[config.mk]
export PLATFORM = ihp-sg13g2
export DESIGN_NAME = rf_seq_fsm
export DESIGN_NICKNAME = d
export VERILOG_FILES = /design/src/rtl/rf_seq_pkg.sv /design/src/rtl/rf_seq_decode.sv /design/src/rtl/rf_seq_fsm.sv
export SDC_FILE = /design/constraint.sdc
export NUM_CORES = 1
export LEC_CHECK = 0
export ABC_CLOCK_PERIOD_IN_PS = 1020
export CORE_AREA = 35 35 98 101
export CTS_CLUSTER_DIAMETER = 80
export CTS_CLUSTER_SIZE = 6
export DETAILED_ROUTE_END_ITERATION = 10
export DIE_AREA = 0 0 133 136
export DONT_BUFFER_PORTS = 1
export GPL_ROUTABILITY_DRIVEN = 0
export GPL_TIMING_DRIVEN = 0
export PLACE_DENSITY = 0.68
export SETUP_SLACK_MARGIN = 0.05
export SYNTH_ARGS = -nofsm -noshare
export SYNTH_HDL_FRONTEND = slang
export SYNTH_HIERARCHICAL = 1
export SYNTH_SLANG_ARGS = --single-unit
export TNS_END_PERCENT = 100
[constraint.sdc]
create_clock -name clk -period 1.02 [get_ports clk]
set_input_delay 0.204 -clock clk [delete_from_list [all_inputs] [get_ports clk]]
set_output_delay 0.204 -clock clk [all_outputs]
set_load 0.02 [all_outputs]
[src/rtl/rf_seq_pkg.sv]
// Shared types and encodings for the register-file sequencer: states, instruction
// classes, opcode/op values, field positions and datapath select encodings.
package rf_seq_pkg;

   typedef enum logic [2:0] {
      WAIT,
      DECODE,
      WRITE_IMM,
      GET_A,
      GET_B,
      ALU,
      WRITE_REG,
      HALT
   } state_t;

   typedef enum logic [2:0] {
      CLS_MOV_IMM,
      CLS_MOV_REG,
      CLS_MVN,
      CLS_ADD,
      CLS_CMP,
      CLS_AND,
      CLS_ILLEGAL
   } instr_class_t;

   localparam logic [2:0] OPC_MOV = 3'b110;
   localparam logic [2:0] OPC_ALU = 3'b101;

   localparam logic [1:0] OP_MOV_REG = 2'b00;
   localparam logic [1:0] OP_MOV_IMM = 2'b10;
   localparam logic [1:0] OP_ADD     = 2'b00;
   localparam logic [1:0] OP_CMP     = 2'b01;
   localparam logic [1:0] OP_AND     = 2'b10;
   localparam logic [1:0] OP_MVN     = 2'b11;

   localparam logic [1:0] VSEL_C   = 2'b00;
   localparam logic [1:0] VSEL_IMM = 2'b01;

   localparam logic [1:0] ALU_ADD  = 2'b00;
   localparam logic [1:0] ALU_SUB  = 2'b01;
   localparam logic [1:0] ALU_AND  = 2'b10;
   localparam logic [1:0] ALU_NOTB = 2'b11;

   localparam int OPCODE_LSB = 13;
   localparam int OP_LSB     = 11;
   localparam int RN_LSB     = 8;
   localparam int RD_LSB     = 5;
   localparam int SH_LSB     = 3;
   localparam int RM_LSB     = 0;

endpackage

[src/rtl/rf_seq_decode.sv]
// Combinational classification of the latched opcode/op pair into an instruction
// class, flagging every combination the sequencer does not implement.
module rf_seq_decode
   import rf_seq_pkg::*;
(
   input  logic [2:0]   opcode,
   input  logic [1:0]   op,
   output instr_class_t iclass,
   output logic         illegal
);

   always_comb begin
      iclass = CLS_ILLEGAL;
      case (opcode)
         OPC_MOV: begin
            if (op == OP_MOV_IMM)      iclass = CLS_MOV_IMM;
            else if (op == OP_MOV_REG) iclass = CLS_MOV_REG;
         end
         OPC_ALU: begin
            case (op)
               OP_ADD:  iclass = CLS_ADD;
               OP_CMP:  iclass = CLS_CMP;
               OP_AND:  iclass = CLS_AND;
               default: iclass = CLS_MVN;
            endcase
         end
         default: iclass = CLS_ILLEGAL;
      endcase
      illegal = (iclass == CLS_ILLEGAL);
   end

endmodule

[src/rtl/rf_seq_fsm.sv]
// Moore control FSM sequencing the 8x16 register file and datapath one instruction
// at a time. Define RF_SEQ_ILLEGAL_TRAP_EN to trap illegal decodes in HALT until reset.
module rf_seq_fsm
   import rf_seq_pkg::*;
#(
   parameter int INSTR_W    = 16,
   parameter int REG_ADDR_W = 3
)(
   input  logic                  clk,
   input  logic                  reset_n,
   input  logic                  s,
   input  logic [INSTR_W-1:0]    instr,
   output logic                  w,
   output logic [REG_ADDR_W-1:0] readnum,
   output logic [REG_ADDR_W-1:0] writenum,
   output logic                  write,
   output logic                  loada,
   output logic                  loadb,
   output logic                  loadc,
   output logic                  loads,
   output logic                  asel,
   output logic [1:0]            vsel,
   output logic [1:0]            aluop,
   output logic                  illegal
);

   state_t                  state, next_state;
   logic [INSTR_W-1:0]      ir;
   logic [REG_ADDR_W-1:0]   readnum_q;
   instr_class_t            iclass;
   logic                    dec_illegal;
   logic [REG_ADDR_W-1:0]   rn, rd, rm;
   logic [1:0]              op;
   logic                    unused_shift;

   assign rn = ir[RN_LSB +: REG_ADDR_W];
   assign rd = ir[RD_LSB +: REG_ADDR_W];
   assign rm = ir[RM_LSB +: REG_ADDR_W];
   assign op = ir[OP_LSB +: 2];
   // The shift field is consumed by the datapath's shifter, not by the sequencer.
   assign unused_shift = ^ir[SH_LSB +: 2];

   rf_seq_decode u_decode (
      .opcode  (ir[OPCODE_LSB +: 3]),
      .op      (op),
      .iclass  (iclass),
      .illegal (dec_illegal)
   );

   always_ff @(posedge clk or negedge reset_n) begin
      if (!reset_n) begin
         state     <= WAIT;
         ir        <= '0;
         readnum_q <= '0;
      end else begin
         state     <= next_state;
         readnum_q <= readnum;
         if (state == WAIT && s) ir <= instr;
      end
   end

   // readnum is registered so it keeps the last read index outside the fetch states.
   always_comb begin
      next_state = state;
      w          = 1'b0;
      readnum    = readnum_q;
      writenum   = '0;
      write      = 1'b0;
      loada      = 1'b0;
      loadb      = 1'b0;
      loadc      = 1'b0;
      loads      = 1'b0;
      asel       = 1'b0;
      vsel       = VSEL_C;
      aluop      = ALU_ADD;
      illegal    = 1'b0;
      case (state)
         WAIT: begin
            w = 1'b1;
            if (s) next_state = DECODE;
         end
         DECODE: begin
            case (iclass)
               CLS_MOV_IMM:                   next_state = WRITE_IMM;
               CLS_MOV_REG, CLS_MVN:          next_state = GET_B;
               CLS_ADD, CLS_CMP, CLS_AND:     next_state = GET_A;
               default: begin
                  illegal = dec_illegal;
`ifdef RF_SEQ_ILLEGAL_TRAP_EN
                  next_state = HALT;
`else
                  next_state = WAIT;
`endif
               end
            endcase
         end
         WRITE_IMM: begin
            writenum   = rn;
            vsel       = VSEL_IMM;
            write      = 1'b1;
            next_state = WAIT;
         end
         GET_A: begin
            readnum    = rn;
            loada      = 1'b1;
            next_state = GET_B;
         end
         GET_B: begin
            readnum    = rm;
            loadb      = 1'b1;
            next_state = ALU;
         end
         ALU: begin
            if (iclass == CLS_MOV_REG) begin
               asel  = 1'b1;
               aluop = ALU_ADD;
            end else begin
               aluop = op;
            end
            if (iclass == CLS_CMP) begin
               loads      = 1'b1;
               next_state = WAIT;
            end else begin
               loadc      = 1'b1;
               next_state = WRITE_REG;
            end
         end
         WRITE_REG: begin
            writenum   = rd;
            vsel       = VSEL_C;
            write      = 1'b1;
            next_state = WAIT;
         end
         HALT: begin
`ifdef RF_SEQ_ILLEGAL_TRAP_EN
            illegal = 1'b1;
`else
            next_state = WAIT;
`endif
         end
         default: next_state = WAIT;
      endcase
   end

endmodule

; Word-level counts from Yosys, hierarchy flattened
; Index checks and enable logic that the tools add are counted.
[classes]
n_mux = 25
n_eq_ne = 18
n_reduce_logical = 9
[op_table]
columns = op, count
row1 = $eq A3 B3 Y1 const B, 9
row2 = $pmux W3 S2, 3
row3 = $pmux W3 S3, 2
row4 = $pmux W3 S6, 1
row5 = $mux W1, 13
row6 = $eq A3 B2 Y1 const B, 4
row7 = $mux W3, 4
row8 = $eq A3 B1 Y1 const B, 2
row9 = $logic_not A3 Y1, 2
row10 = $reduce_or A3 Y1, 2
row11 = $reduce_or A6 Y1, 1
row12 = $mux W2, 2
row13 = $reduce_or A2 Y1, 2
row14 = $eq A2 B1 Y1 const B, 1
row15 = $eq A2 B2 Y1 const B, 1
row16 = $logic_not A2 Y1, 1
row17 = $ne A2 B2 Y1 const B, 1
row18 = $logic_and A1 B1 Y1, 1
[totals]
output_inout_bits = 18
inputBits = 19
word_cells = 55
ff_bits = 22

; Logic depth before layout (Yosys ltp)
; Gate-level depths: netlist (run 1).
[depth]
word_depth = 8
mapped_depth = 7
ltp_nobuf = 7

; Modules after synthesis
; Netlist (run 1), hierarchy kept.
[by_module_without_submodules]
columns = module, seq_area_each_um2, n_inst, area_per_inst_um2, cells_each
row1 = rf_seq_fsm, 979.8, 1, 1861.5, 97
row2 = rf_seq_decode, 0.0, 1, 128.8, 13

; Least setup slack after synthesis (run 1)
; Ideal clock, no wire load.
[synth_path]
path_kind = register to output
from = reg ir[11]
to = out illegal
n_path_buf = 0
path_stages_with_launch = 6
path_slack_ps = -181
arrival_ps = 997
required_time_ps = 816
cell_sequence = dfrbpq_1 > xor2_1 > and2_1 > o21ai_1 > nand4_1 > nor3_1
[synth_between]
elab_chain_cells = 8
[synth_rtl]
columns = element, line_no
row1 = start: declaration, rf_seq_fsm.sv:28  ; logic [INSTR_W-1:0] ir;
row2 = start signal: assignment, rf_seq_fsm.sv:58  ; if (state == WAIT && s) ir <= instr;
row3 = $logic_not A2 Y1, "rf_seq_decode.sv:17, rf_seq_decode.sv:20"
row4 = $mux W3, rf_seq_decode.sv:17  ; else if (op == OP_MOV_REG) iclass = CLS_MOV_REG;
row5 = $mux W3, rf_seq_decode.sv:16  ; if (op == OP_MOV_IMM) iclass = CLS_MOV_IMM;
row6 = $pmux W3 S2 (*), rf_seq_decode.sv:14  ; case (opcode)
row7 = via iclass[1], rf_seq_fsm.sv:30  ; instr_class_t iclass;
row8 = $eq A3 B1 Y1 (tied with other cells), rf_seq_fsm.sv:83  ; case (iclass)
row9 = $reduce_or A6 Y1 (no line), -
row10 = $mux W1 (*), rf_seq_fsm.sv:83
row11 = $mux W1 (*), rf_seq_fsm.sv:77  ; case (state)
row12 = end: declaration, rf_seq_fsm.sv:24  ; output logic illegal
; The timed path passes the listed nets; every way through them passes the cells marked *.

; Worst setup path after layout (run 1)
[layout_path]
from = reg state[1]
to = out readnum[1]
[layout_between]
elab_chain_cells = 2
[layout_rtl]
columns = element, line_no
row1 = start: declaration, rf_seq_fsm.sv:27  ; state_t state, next_state;
row2 = start signal: assignment, rf_seq_fsm.sv:56  ; state <= next_state;
row3 = $eq A3 B3 Y1 / $eq A3 B2 Y1 (equally long branches), rf_seq_fsm.sv:77
row4 = $pmux W3 S2 (*), rf_seq_fsm.sv:77
row5 = end: declaration, rf_seq_fsm.sv:14  ; output logic [REG_ADDR_W-1:0] readnum,
; Mark *: on every way between the ends. The rest lies on a longest branch, timed or not.

==> results.txt, run 1 <==
Syn Nets - 129
via count - 932
simple-gate portion of the synthesized area - 0.1896
Initial Util - 0.5234
placed wire-length estimate - 3306 microns
# rows - 16
failing checks - setup timing
FMAX - 0.7304 GHz
CTS tree - done
PortBufs - 0
Antenna Violating Nets Remaining - 0
clock sink count - 20
pre-CTS WS - -0.3662 ns
latest clock arrival within the worst-skew pair - 0.20 ns
delay-heaviest family, CP - simple AND/OR/NAND/NOR gates
fin worst setup slack - -0.3491 ns
Worst Path Buf+Inv - 2
Die X - 133 microns
DR pass1 iterations - 4
main combinational cell family by area after synthesis - simple AND/OR/NAND/NOR gates
total core area - 0.003803 sq mm
fin nets - 174
sequential area share after synthesis - 0.4923
Slew Limit Headroom - 0.8754
initial antenna violation count - 0
Final Max Slew Viols - 0
DRT Wirelength - 5020 microns
Tap Count - 0
Yosys reg bits - 20
max-cap violations - 0
RSZ-0062 raised after global routing - true
Worst Setup Start Kind - register
CTS Root Cell - buf_2
H-tree depth - 2
Period minus WS final - 1.369 ns
clk slew on worst S/H paths - 0.07 ns
first-pass GRT wire length - 6984 microns
Clock Path Buffers - 2
post-synthesis compound-gate area fraction - 0.08472
synth top area cells - dfrbpq_1 (49%), mux2_1 (15%), o21ai_1 (4.1%), nand2_1 (3.3%), a21oi_1 (2.7%)
GRT Total Usage - 0.03730
total chip power - 4337 uW
Yosys cell types - 28
DRC violations left - 0
Final Util - 0.7066
outcome - complete, but fails checks
setup violators final - 30
total die area - 0.01809 sq mm
Top FF cell, synth - dfrbpq_1
crit path DAT - 1.17 ns
maximum vdd drop - 13.48 mV
post-synthesis mux area share - 0.1459
ant diodes - 0
CP Max Fanout - 5
slowest cell delay on critical path - 0.25 ns
crit path cell chain - buf_8 -> buf_16 -> nor3_2 -> or2_1 -> o21ai_1
Mapped Area - 0.001990 sq mm
Setup crit end kind - output pin
XOR/XNOR Fraction of Synth Area - 0.01459
YS warnings - 4
setup TNS - -5.033 ns
DR vias/cell - 5.974
Yosys top cell by area - dfrbpq_1
data required time at the worst endpoint - 0.82 ns
Vert. Die Dim - 136 microns
Area Growth Syn to Fin - 35.00%
HP Class - in2async
I/O pin count - 37
Layout Skew - 0.01029 ns
Routed WL per cell - 32.18 microns
final worst-path cycle share - 1.342
vias in the first global route - 922
Initial DRC Count - 48
PwrDens - 1614 mW/mm^2
Final Hold Vio Count - 0
Leak - 0.09165 uW
Setup CP Type - reg2out
largest net degree at the start of global routing - 21
GRT overflow - 0
post-cts hold buffer count - 0
share of the synthesized area in the top cell type - 0.4923
share of layout cells above drive strength 1 - 0.4038
Worst-Margin Slew - 0.3125 ns
TritonCTS buffer count - 5
syn avg cell area - 18.09 sq um
Gate Count Post-Synth - 110
CP max stage cell - nor3_2
max-fanout violation count - 0
## final cells by class
cell class	count	area [sq um]
Buffer	4	78.02
Clock buffer	8	67.13
Fill cell	180	1116
Inverter	7	54.43
Multi-Input combinational cell	77	968.9
Sequential cell	20	992.5
Tie cell	1	7.258
Timing Repair Buffer	39	518.9
## per-stage QoR
stage | cell area (sq um) | hold WS (ns) | std cells
2_1_floorplan | 2041 | 0.2993 | 110
3_3_place_gp | 2041 | 0.3104 | 110
3_5_place_dp | 2070 | 0.3142 | 114
4_1_cts | 2535 | 0.1092 | 148
5_1_grt | 2687 | 0.08659 | 156
6_report | 2687 | 0.09684 | 156
## path summary, 6_finish.rpt
kind,start,end,slack [ns],depth (start not counted)
hold reg to reg,ir[1]$_DFFE_PN0P_,ir[1]$_DFFE_PN0P_,0.33,1
setup reg to reg,ir[11]$_DFFE_PN0P_,state[2]$_DFFE_PN0P_,-0.31,10
max in group asynchronous,reset_n,ir[12]$_DFFE_PN0P_,0.89,0
setup / recovery,state[1]$_DFFE_PN0P_,readnum[1],-0.35,5
hold / removal,reset_n,readnum_q[0]$_DFF_PN0_,0.1,0
min in group clk,instr[5],ir[5]$_DFFE_PN0P_,0.12,1
## layer usage
metal   vias to the layer above  share of wire  GRT usage  wire (microns)
Metal1                      477              -          -               -
Metal2                      424           0.58     0.1007            2917
Metal3                       31           0.39    0.05413            1964
Metal4                        0          0.027          0             138
Metal5                        -              0          0               0
## flip-flops by register name (all words and copies together) (netlist names)
| register | count |
|---|---|
| ir | 14 |
| readnum_q | 3 |
| state | 3 |
## cells in the final DEF (no fill, tap or decap), types with 2 or more instances in the layout
cell       n
and2_2     5
nor2b_2    5
dfrbpq_2   7
nand2_2    3
buf_16     4
mux2_1    16
buf_2     11
buf_8      7
nand2b_1   2
buf_1     28
o21ai_1    9
xor2_1     2
inv_1      4
a21oi_2    6
nor2_2     4
nand2_1    7
nor2_1     2
a22oi_1    3
nor3_2     4
dfrbpq_1  13
inv_2      2
## cell usage after synthesis, types with 2 or more instances
| library cell | instances |
|---|---|
| nor3_1 | 3 |
| nor2_1 | 5 |
| nand2b_1 | 2 |
| mux2_1 | 16 |
| nor2b_1 | 6 |
| nor3_2 | 2 |
| nand2_1 | 9 |
| xor2_1 | 2 |
| a21oi_1 | 6 |
| dfrbpq_1 | 20 |
| buf_1 | 2 |
| a22oi_1 | 3 |
| inv_1 | 6 |
| and2_1 | 6 |
| o21ai_1 | 9 |
## power breakdown
part           switching, uW  internal, uW
Combinational           1000          1220
Clock                    179           131
Sequential               179          1630
## cell families after synthesis
family          Yosys count
flops                    20
compound gates           18
other cells               1
mux                      16
simple gates             41
xor+xnor                  2
buf+inv                  12
## what timing repair did
| item | 4_1_cts | 5_1_grt |
|---|---|---|
| setup endpoints to repair | 36 | 36 |
| setup buffers | 28 | 10 |
| pin swaps | 22 | 18 |
| gates resized for setup | 41 | 14 |
(Power assumes the default switching activity.)
==> run 2: changes to the inputs <==
--- a/config.mk
+++ b/config.mk
@@ -14,7 +14,7 @@
 export DONT_BUFFER_PORTS = 1
 export GPL_ROUTABILITY_DRIVEN = 0
 export GPL_TIMING_DRIVEN = 0
-export PLACE_DENSITY = 0.68
+export PLACE_DENSITY = 0.71
 export SETUP_SLACK_MARGIN = 0.05
 export SYNTH_ARGS = -nofsm -noshare
 export SYNTH_HDL_FRONTEND = slang
==> run 2 against run 1 <==
Maximum frequency is 1.8% lower. Global-route usage shrank 0.24 points. Sequential share of layout area rose by 0.13 points. Critical path type unchanged. Critical endpoint is now readnum[0]. The run still ends with setup timing unresolved. Largest power group unchanged. Flip-flop and latch count did not move. Via count down 4.5%. Clock power barely moved. Cell count did not move. Final area down 0.34%. Combinational power decreased by 2%. Count of clock-buffer cells in the layout unchanged. Core utilization shrank 0.24 points. Non-clock buffer count stayed put.
==> results.txt, run 2 (synthesis results as in run 1) <==
outcome - complete, but fails checks (unchanged)
failing checks - setup timing (unchanged)
Final Util - 0.7042 (was 0.7066)
ant diodes - 0 (unchanged)
DRC violations left - 0 (unchanged)
I/O pin count - 37 (unchanged)
CP Max Fanout - 5 (unchanged)
Die X - 133 microns (unchanged)
Top Registers - ir: 14 flops, readnum_q: 3 flops, state: 3 flops (unchanged)
pre-CTS WS - -0.4055 ns (was -0.3662 ns)
DR vias/cell - 5.705 (was 5.974)
PortBufs - 0 (unchanged)
multi-input logic area - 954.4 sq um (was 968.9 sq um)
Final Hold Vio Count - 0 (unchanged)
crit path from - state[2]$_DFFE_PN0P_ (was state[1]$_DFFE_PN0P_)
HP Class - in2async (unchanged)
max FFs per register - 14 (unchanged)
DR pass1 iterations - 4 (unchanged)
vias in the first global route - 898 (was 922)
Period minus WS final - 1.394 ns (was 1.369 ns)
final worst-path cycle share - 1.366 (was 1.342)
clock sink count - 20 (unchanged)
Slew Limit Headroom - 0.8711 (was 0.8754)
Worst Setup Start Kind - register (unchanged)
RR Startpoint - ir[12]$_DFFE_PN0P_ (was ir[11]$_DFFE_PN0P_)
CTS tree - done (unchanged)
latest clock arrival within the worst-skew pair - 0.20 ns (about the same)
DRT Wirelength - 4723 microns (was 5020 microns)
largest net degree at the start of global routing - 21 (unchanged)
Tap Count - 0 (unchanged)
CTS Root Cell - buf_2 (unchanged)
Vert. Die Dim - 136 microns (unchanged)
fin nets - 174 (unchanged)
GRT overflow - 0 (unchanged)
fin cells - 156 (unchanged)
Antenna Violating Nets Remaining - 0 (unchanged)
max-cap violations - 0 (unchanged)
Layout Skew - 0.006589 ns (was 0.01029 ns)
Setup CP Type - reg2out (unchanged)
max-fanout violation count - 0 (unchanged)
placed wire-length estimate - 3360 microns (was 3306 microns)
crit path DAT - 1.19 ns (was 1.17 ns)
fin worst setup slack - -0.3736 ns (was -0.3491 ns)
Reg area - 992.5 sq um (unchanged)
TritonCTS buffer count - 5 (unchanged)
Clock Path Buffers - 2 (unchanged)
share of layout cells above drive strength 1 - 0.3846 (was 0.4038)
initial antenna violation count - 0 (unchanged)
commonest non-fill, non-tap cell in the layout - buf_1 (unchanged)
Leak - 0.09515 uW (was 0.09165 uW)
data required time at the worst endpoint - 0.82 ns (about the same)
most frequent cells in the layout - buf_1 (30), mux2_1 (16), dfrbpq_1 (13), o21ai_1 (9), buf_2 (9) (was buf_1 (28), mux2_1 (16), dfrbpq_1 (13), buf_2 (11), o21ai_1 (9))
RSZ-0062 raised after global routing - true (unchanged)
total core area - 0.003803 sq mm (unchanged)
# rows - 16 (unchanged)
clk slew on worst S/H paths - 0.07 ns (about the same)
Routed WL per cell - 30.28 microns (was 32.18 microns)
Initial DRC Count - 28 (was 48)
total die area - 0.01809 sq mm (unchanged)
Final Max Slew Viols - 0 (unchanged)
Inst Count DP - 114 (unchanged)
Area Growth Syn to Fin - 34.55% (was 35.00%)
setup violators final - 35 (was 30)
Fillers - 167 (was 180)
Initial Util - 0.5234 (unchanged)
via count - 890 (was 932)
H-tree depth - 2 (unchanged)
maximum vdd drop - 7.478 mV (was 13.48 mV)
Top reg by flops - ir (unchanged)
first-pass GRT wire length - 6638 microns (was 6984 microns)
Worst-Margin Slew - 0.3233 ns (was 0.3125 ns)
PwrDens - 1606 mW/mm^2 (was 1614 mW/mm^2)
Setup crit end kind - output pin (unchanged)
Reg2Reg Depth - 9 (was 10)
GRT Total Usage - 0.03487 (was 0.03730)
FMAX - 0.7176 GHz (was 0.7304 GHz)
-- run 2: cell types whose count changed in the layout (fill, tap and decap cells not counted) --
cell	previous run	this run
nand2_2	3	5
nor4_1	0	1
buf_2	11	9
buf_8	7	8
a21oi_2	6	4
buf_4	1	0
nand2_1	7	5
nor4_2	1	0
buf_1	28	30
a21oi_1	0	2
-- run 2: path summary, 6_finish.rpt --
| kind | endpoint | slack (ns) |
|---|---|---|
| worst max-delay path | readnum[0] | -0.37 |
| worst min-delay path | readnum_q[1]$_DFF_PN0_ | 0.1 |
| worst max register to register | state[0]$_DFFE_PN0P_ | -0.19 |
| worst min register to register | ir[2]$_DFFE_PN0P_ | 0.33 |
| max in group asynchronous | ir[13]$_DFFE_PN0P_ | 0.89 |
| min in group clk | ir[10]$_DFFE_PN0P_ | 0.12 |
-- run 2: worst max-delay path, stage by stage, from the launching register on --
cell and delay, ns:
dfrbpq_2 0.21, buf_8 0.07, buf_16 0.07, inv_8 0.02, buf_1 0.06, and3_2 0.14
or2_1 0.15, o21ai_1 0.28
-- run 2: report_power, final --
group / switching, uW / internal (uW)
Combinational: 968 / 1220
Clock: 177 / 130
Sequential: 183 / 1630
-- run 2: repair_timing --
item | 4_1_cts | 5_1_grt
hold buffers | 0 | 0
endpoints found under the hold margin | 0 | 0
endpoints found under the setup margin | 36 | 36
setup buffers | 23 | 14
resized for setup | 38 | 13
pin swaps | 15 | 13
-- run 2: stage by stage --
step	power [uW]	area (sq um)	TNS (ns)	hold slack [ns]
detailed placement	3261	2070	-6.803	0.3115
finish	4300	2678	-4.787	0.09573
global route	4503	2678	-7.242	0.08343
floorplan	2955	2041	-0.6508	0.2993
CTS	4077	2520	-4.960	0.1073
global placement	3171	2041	-2.732	0.3108
-- run 2: routing by layer --
metal / wire length, microns / global-route usage / part of all wire / vias up
Metal1: - / - / - / 477
Metal4: 73 / 0 / 0.015 / 0
Metal2: 2573 / 0.08747 / 0.54 / 399
Metal5: 0 / 0 / 0 / -
Metal3: 2076 / 0.05570 / 0.44 / 14
-- run 2: final cells by class --
class / count / share of cell area
Buffer: 4 / 0.02913
Clock buffer: 8 / 0.02507
Inverter: 7 / 0.02033
Multi-Input combinational cell: 77 / 0.3564
Sequential cell: 20 / 0.3706
Tie cell: 1 / 0.002710
Timing Repair Buffer: 39 / 0.1958
==> run 3: changes to the inputs <==
--- a/config.mk
+++ b/config.mk
@@ -6,15 +6,15 @@
 export NUM_CORES = 1
 export LEC_CHECK = 0
 export ABC_CLOCK_PERIOD_IN_PS = 1020
-export CORE_AREA = 35 35 98 101
+export BUFFER_PORTS_ARGS = -buffer_cell sg13g2_buf_2
+export CORE_MARGIN = 35
+export CORE_UTILIZATION = 46
 export CTS_CLUSTER_DIAMETER = 80
 export CTS_CLUSTER_SIZE = 6
 export DETAILED_ROUTE_END_ITERATION = 10
-export DIE_AREA = 0 0 133 136
-export DONT_BUFFER_PORTS = 1
 export GPL_ROUTABILITY_DRIVEN = 0
 export GPL_TIMING_DRIVEN = 0
-export PLACE_DENSITY = 0.71
+export PLACE_DENSITY = 0.76
 export SETUP_SLACK_MARGIN = 0.05
 export SYNTH_ARGS = -nofsm -noshare
 export SYNTH_HDL_FRONTEND = slang
==> run 3 against run 2 <==
The run still ends with setup timing unresolved. Maximum frequency fell by 0.86%. Critical path depth increased by 1. Setup slack lost 0.012 ns. Via count rose by 20%. Clock power grew 3%. Combinational power up 22%. First-iteration DRC count increased by 68%. Largest power group unchanged.
==> results.txt, run 3 (synthesis results as in run 1) <==
max-fanout violation count - 0 (unchanged)
Period minus WS final - 1.406 ns (was 1.394 ns)
CP Max Fanout - 3 (was 5)
FMAX - 0.7114 GHz (was 0.7176 GHz)
failing checks - setup timing (unchanged)
PortBufs - 33 (was 0)
clock sink count - 20 (unchanged)
Area after DPL - 0.002391 sq mm (was 0.002070 sq mm)
Routed WL per cell - 27.61 microns (was 30.28 microns)
Layout Skew - 0.02804 ns (was 0.006589 ns)
Worst-Margin Slew - 0.2332 ns (was 0.3233 ns)
clk slew on worst S/H paths - 0.08 ns (was 0.07 ns)
max FFs per register - 14 (unchanged)
max-cap violations - 0 (unchanged)
Initial DRC Count - 47 (was 28)
total die area - 0.01844 sq mm (was 0.01809 sq mm)
vias in the first global route - 1076 (was 898)
total core area - 0.003948 sq mm (was 0.003803 sq mm)
H-tree depth - 2 (unchanged)
Top Registers - ir: 14 flops, readnum_q: 3 flops, state: 3 flops (unchanged)
initial antenna violation count - 0 (unchanged)
HP Class - in2reg (was in2async)
wire length on Metal4 - 177 microns (was 73 microns)
DRT Wirelength - 5412 microns (was 4723 microns)
GRT overflow - 0 (unchanged)
Antenna Violating Nets Remaining - 0 (unchanged)
Final Util - 0.8295 (was 0.7042)
outcome - complete, but fails checks (unchanged)
WL Metal2 - 2958 microns (was 2573 microns)
Final Max Slew Viols - 0 (unchanged)
crit path DAT - 1.20 ns (was 1.19 ns)
most frequent cells in the layout - buf_2 (35), buf_1 (30), buf_8 (20), mux2_1 (16), dfrbpq_1 (13) (was buf_1 (30), mux2_1 (16), dfrbpq_1 (13), o21ai_1 (9), buf_2 (9))
Tap Count - 0 (unchanged)
share of layout cells above drive strength 1 - 0.5204 (was 0.3846)
Leak - 0.08225 uW (was 0.09515 uW)
maximum vdd drop - 9.971 mV (was 7.478 mV)
RSZ-0062 raised after global routing - true (unchanged)
Top reg by flops - ir (unchanged)
commonest non-fill, non-tap cell in the layout - buf_2 (was buf_1)
pre-CTS WS - -0.2924 ns (was -0.4055 ns)
post-route cell area - 0.003275 sq mm (was 0.002678 sq mm)
Worst Setup Start Kind - register (unchanged)
DRC violations left - 0 (unchanged)
Metal3 usage - 0.06000 (was 0.05570)
Setup CP Type - reg2out (unchanged)
setup violators final - 19 (was 35)
PwrDens - 1458 mW/mm^2 (was 1606 mW/mm^2)
Vert. Die Dim - 135.8 microns (was 136 microns)
# rows - 16 (unchanged)
fin cells - 196 (was 156)
post-cts hold buffer count - 0 (unchanged)
fin worst setup slack - -0.3856 ns (was -0.3736 ns)
latest clock arrival within the worst-skew pair - 0.21 ns (was 0.20 ns)
data required time at the worst endpoint - 0.82 ns (about the same)
fin nets - 214 (was 174)
Inst Count DP - 150 (was 114)
Slew Limit Headroom - 0.9070 (was 0.8711)
DR pass1 iterations - 4 (unchanged)
Initial Util - 0.5041 (was 0.5234)
Metal3 wire length - 2276 microns (was 2076 microns)
I/O pin count - 37 (unchanged)
CTS Root Cell - buf_2 (unchanged)
ant diodes - 0 (unchanged)
Metal2 Usage GRT - 0.09754 (was 0.08747)
Area Growth Syn to Fin - 64.54% (was 34.55%)
setup TNS - -4.250 ns (was -4.787 ns)
CTS tree - done (unchanged)
GRT busiest layer - Metal2 (unchanged)
Final Hold Vio Count - 0 (unchanged)
Fillers - 138 (was 167)
via count - 1071 (was 890)
TritonCTS buffer count - 5 (unchanged)
flop2flop setup slack - -0.13 ns (was -0.19 ns)
Metal4 Use GR - 0 (unchanged)
Die X - 135.8 microns (was 133 microns)
Setup crit end kind - output pin (unchanged)
Clock Path Buffers - 2 (unchanged)
GRT Total Usage - 0.03838 (was 0.03487)
final worst-path cycle share - 1.378 (was 1.366)
largest net degree at the start of global routing - 9 (was 21)
first-pass GRT wire length - 7567 microns (was 6638 microns)
DR vias/cell - 5.464 (was 5.705)
placed wire-length estimate - 3632 microns (was 3360 microns)
-- run 3: changes by cell type in the layout (fill, tap and decap cells not counted), sizes merged --
cell,change
buf,+40
-- run 3: final timing paths --
check / from / endpoint / cells past startpoint
worst max register to register: ir[11]$_DFFE_PN0P_ / state[0]$_DFFE_PN0P_ / 10
min in group asynchronous: reset_n / state[2]$_DFFE_PN0P_ / 1
max in group asynchronous: reset_n / ir[12]$_DFFE_PN0P_ / 3
worst min-delay path: instr[9] / ir[9]$_DFFE_PN0P_ / 2
worst min register to register: readnum_q[0]$_DFF_PN0_ / readnum_q[0]$_DFF_PN0_ / 2
worst max-delay path: ir[11]$_DFFE_PN0P_ / loads / 8
-- run 3: per-stage QoR --
stage               hold WS [ns]  power (uW)
global placement          0.2899        3340
finish                    0.1718        4775
detailed placement        0.2967        3422
floorplan                 0.2993        2955
global route              0.1439        5031
CTS                       0.1795        4328
-- run 3: routing by layer --
metal | vias to the layer above | share of wire
Metal3 | 35 | 0.42
Metal4 | 0 | 0.033
Metal1 | 560 | -
Metal5 | - | 0
Metal2 | 476 | 0.55
-- run 3: cell type report --
type / instances / area [sq um] / share of cell area
buffer: 4 / 78.02 / 0.02382
timing repair buffer: 79 / 1103 / 0.3368
multi-input combinational: 77 / 972.5 / 0.2970
inverter: 7 / 54.43 / 0.01662
sequential: 20 / 992.5 / 0.3030
tie: 1 / 7.258 / 0.002216
clock buffer: 8 / 67.13 / 0.02050
-- run 3: critical path, stage by stage, from the launching register on --
cell and delay [ns]:
dfrbpq_2 0.20, xor2_1 0.12, and2_1 0.11, o21ai_1 0.08
buf_1 0.09, nand2b_2 0.12, nor2_2 0.09, and2_2 0.13
buf_8 0.07
-- run 3: what timing repair did --
action	4_1_cts	5_1_grt
pin swaps	16	15
endpoints found under the setup margin	30	32
cloned	0	0
setup buffers	32	19
resized for setup	40	35
-- run 3: power by group --
| part | switching, uW | internal (uW) | total, uW |
|---|---|---|---|
| combinational | 1090 | 1570 | 2660 |
| clock | 187 | 131 | 318 |
| sequential | 177 | 1620 | 1800 |
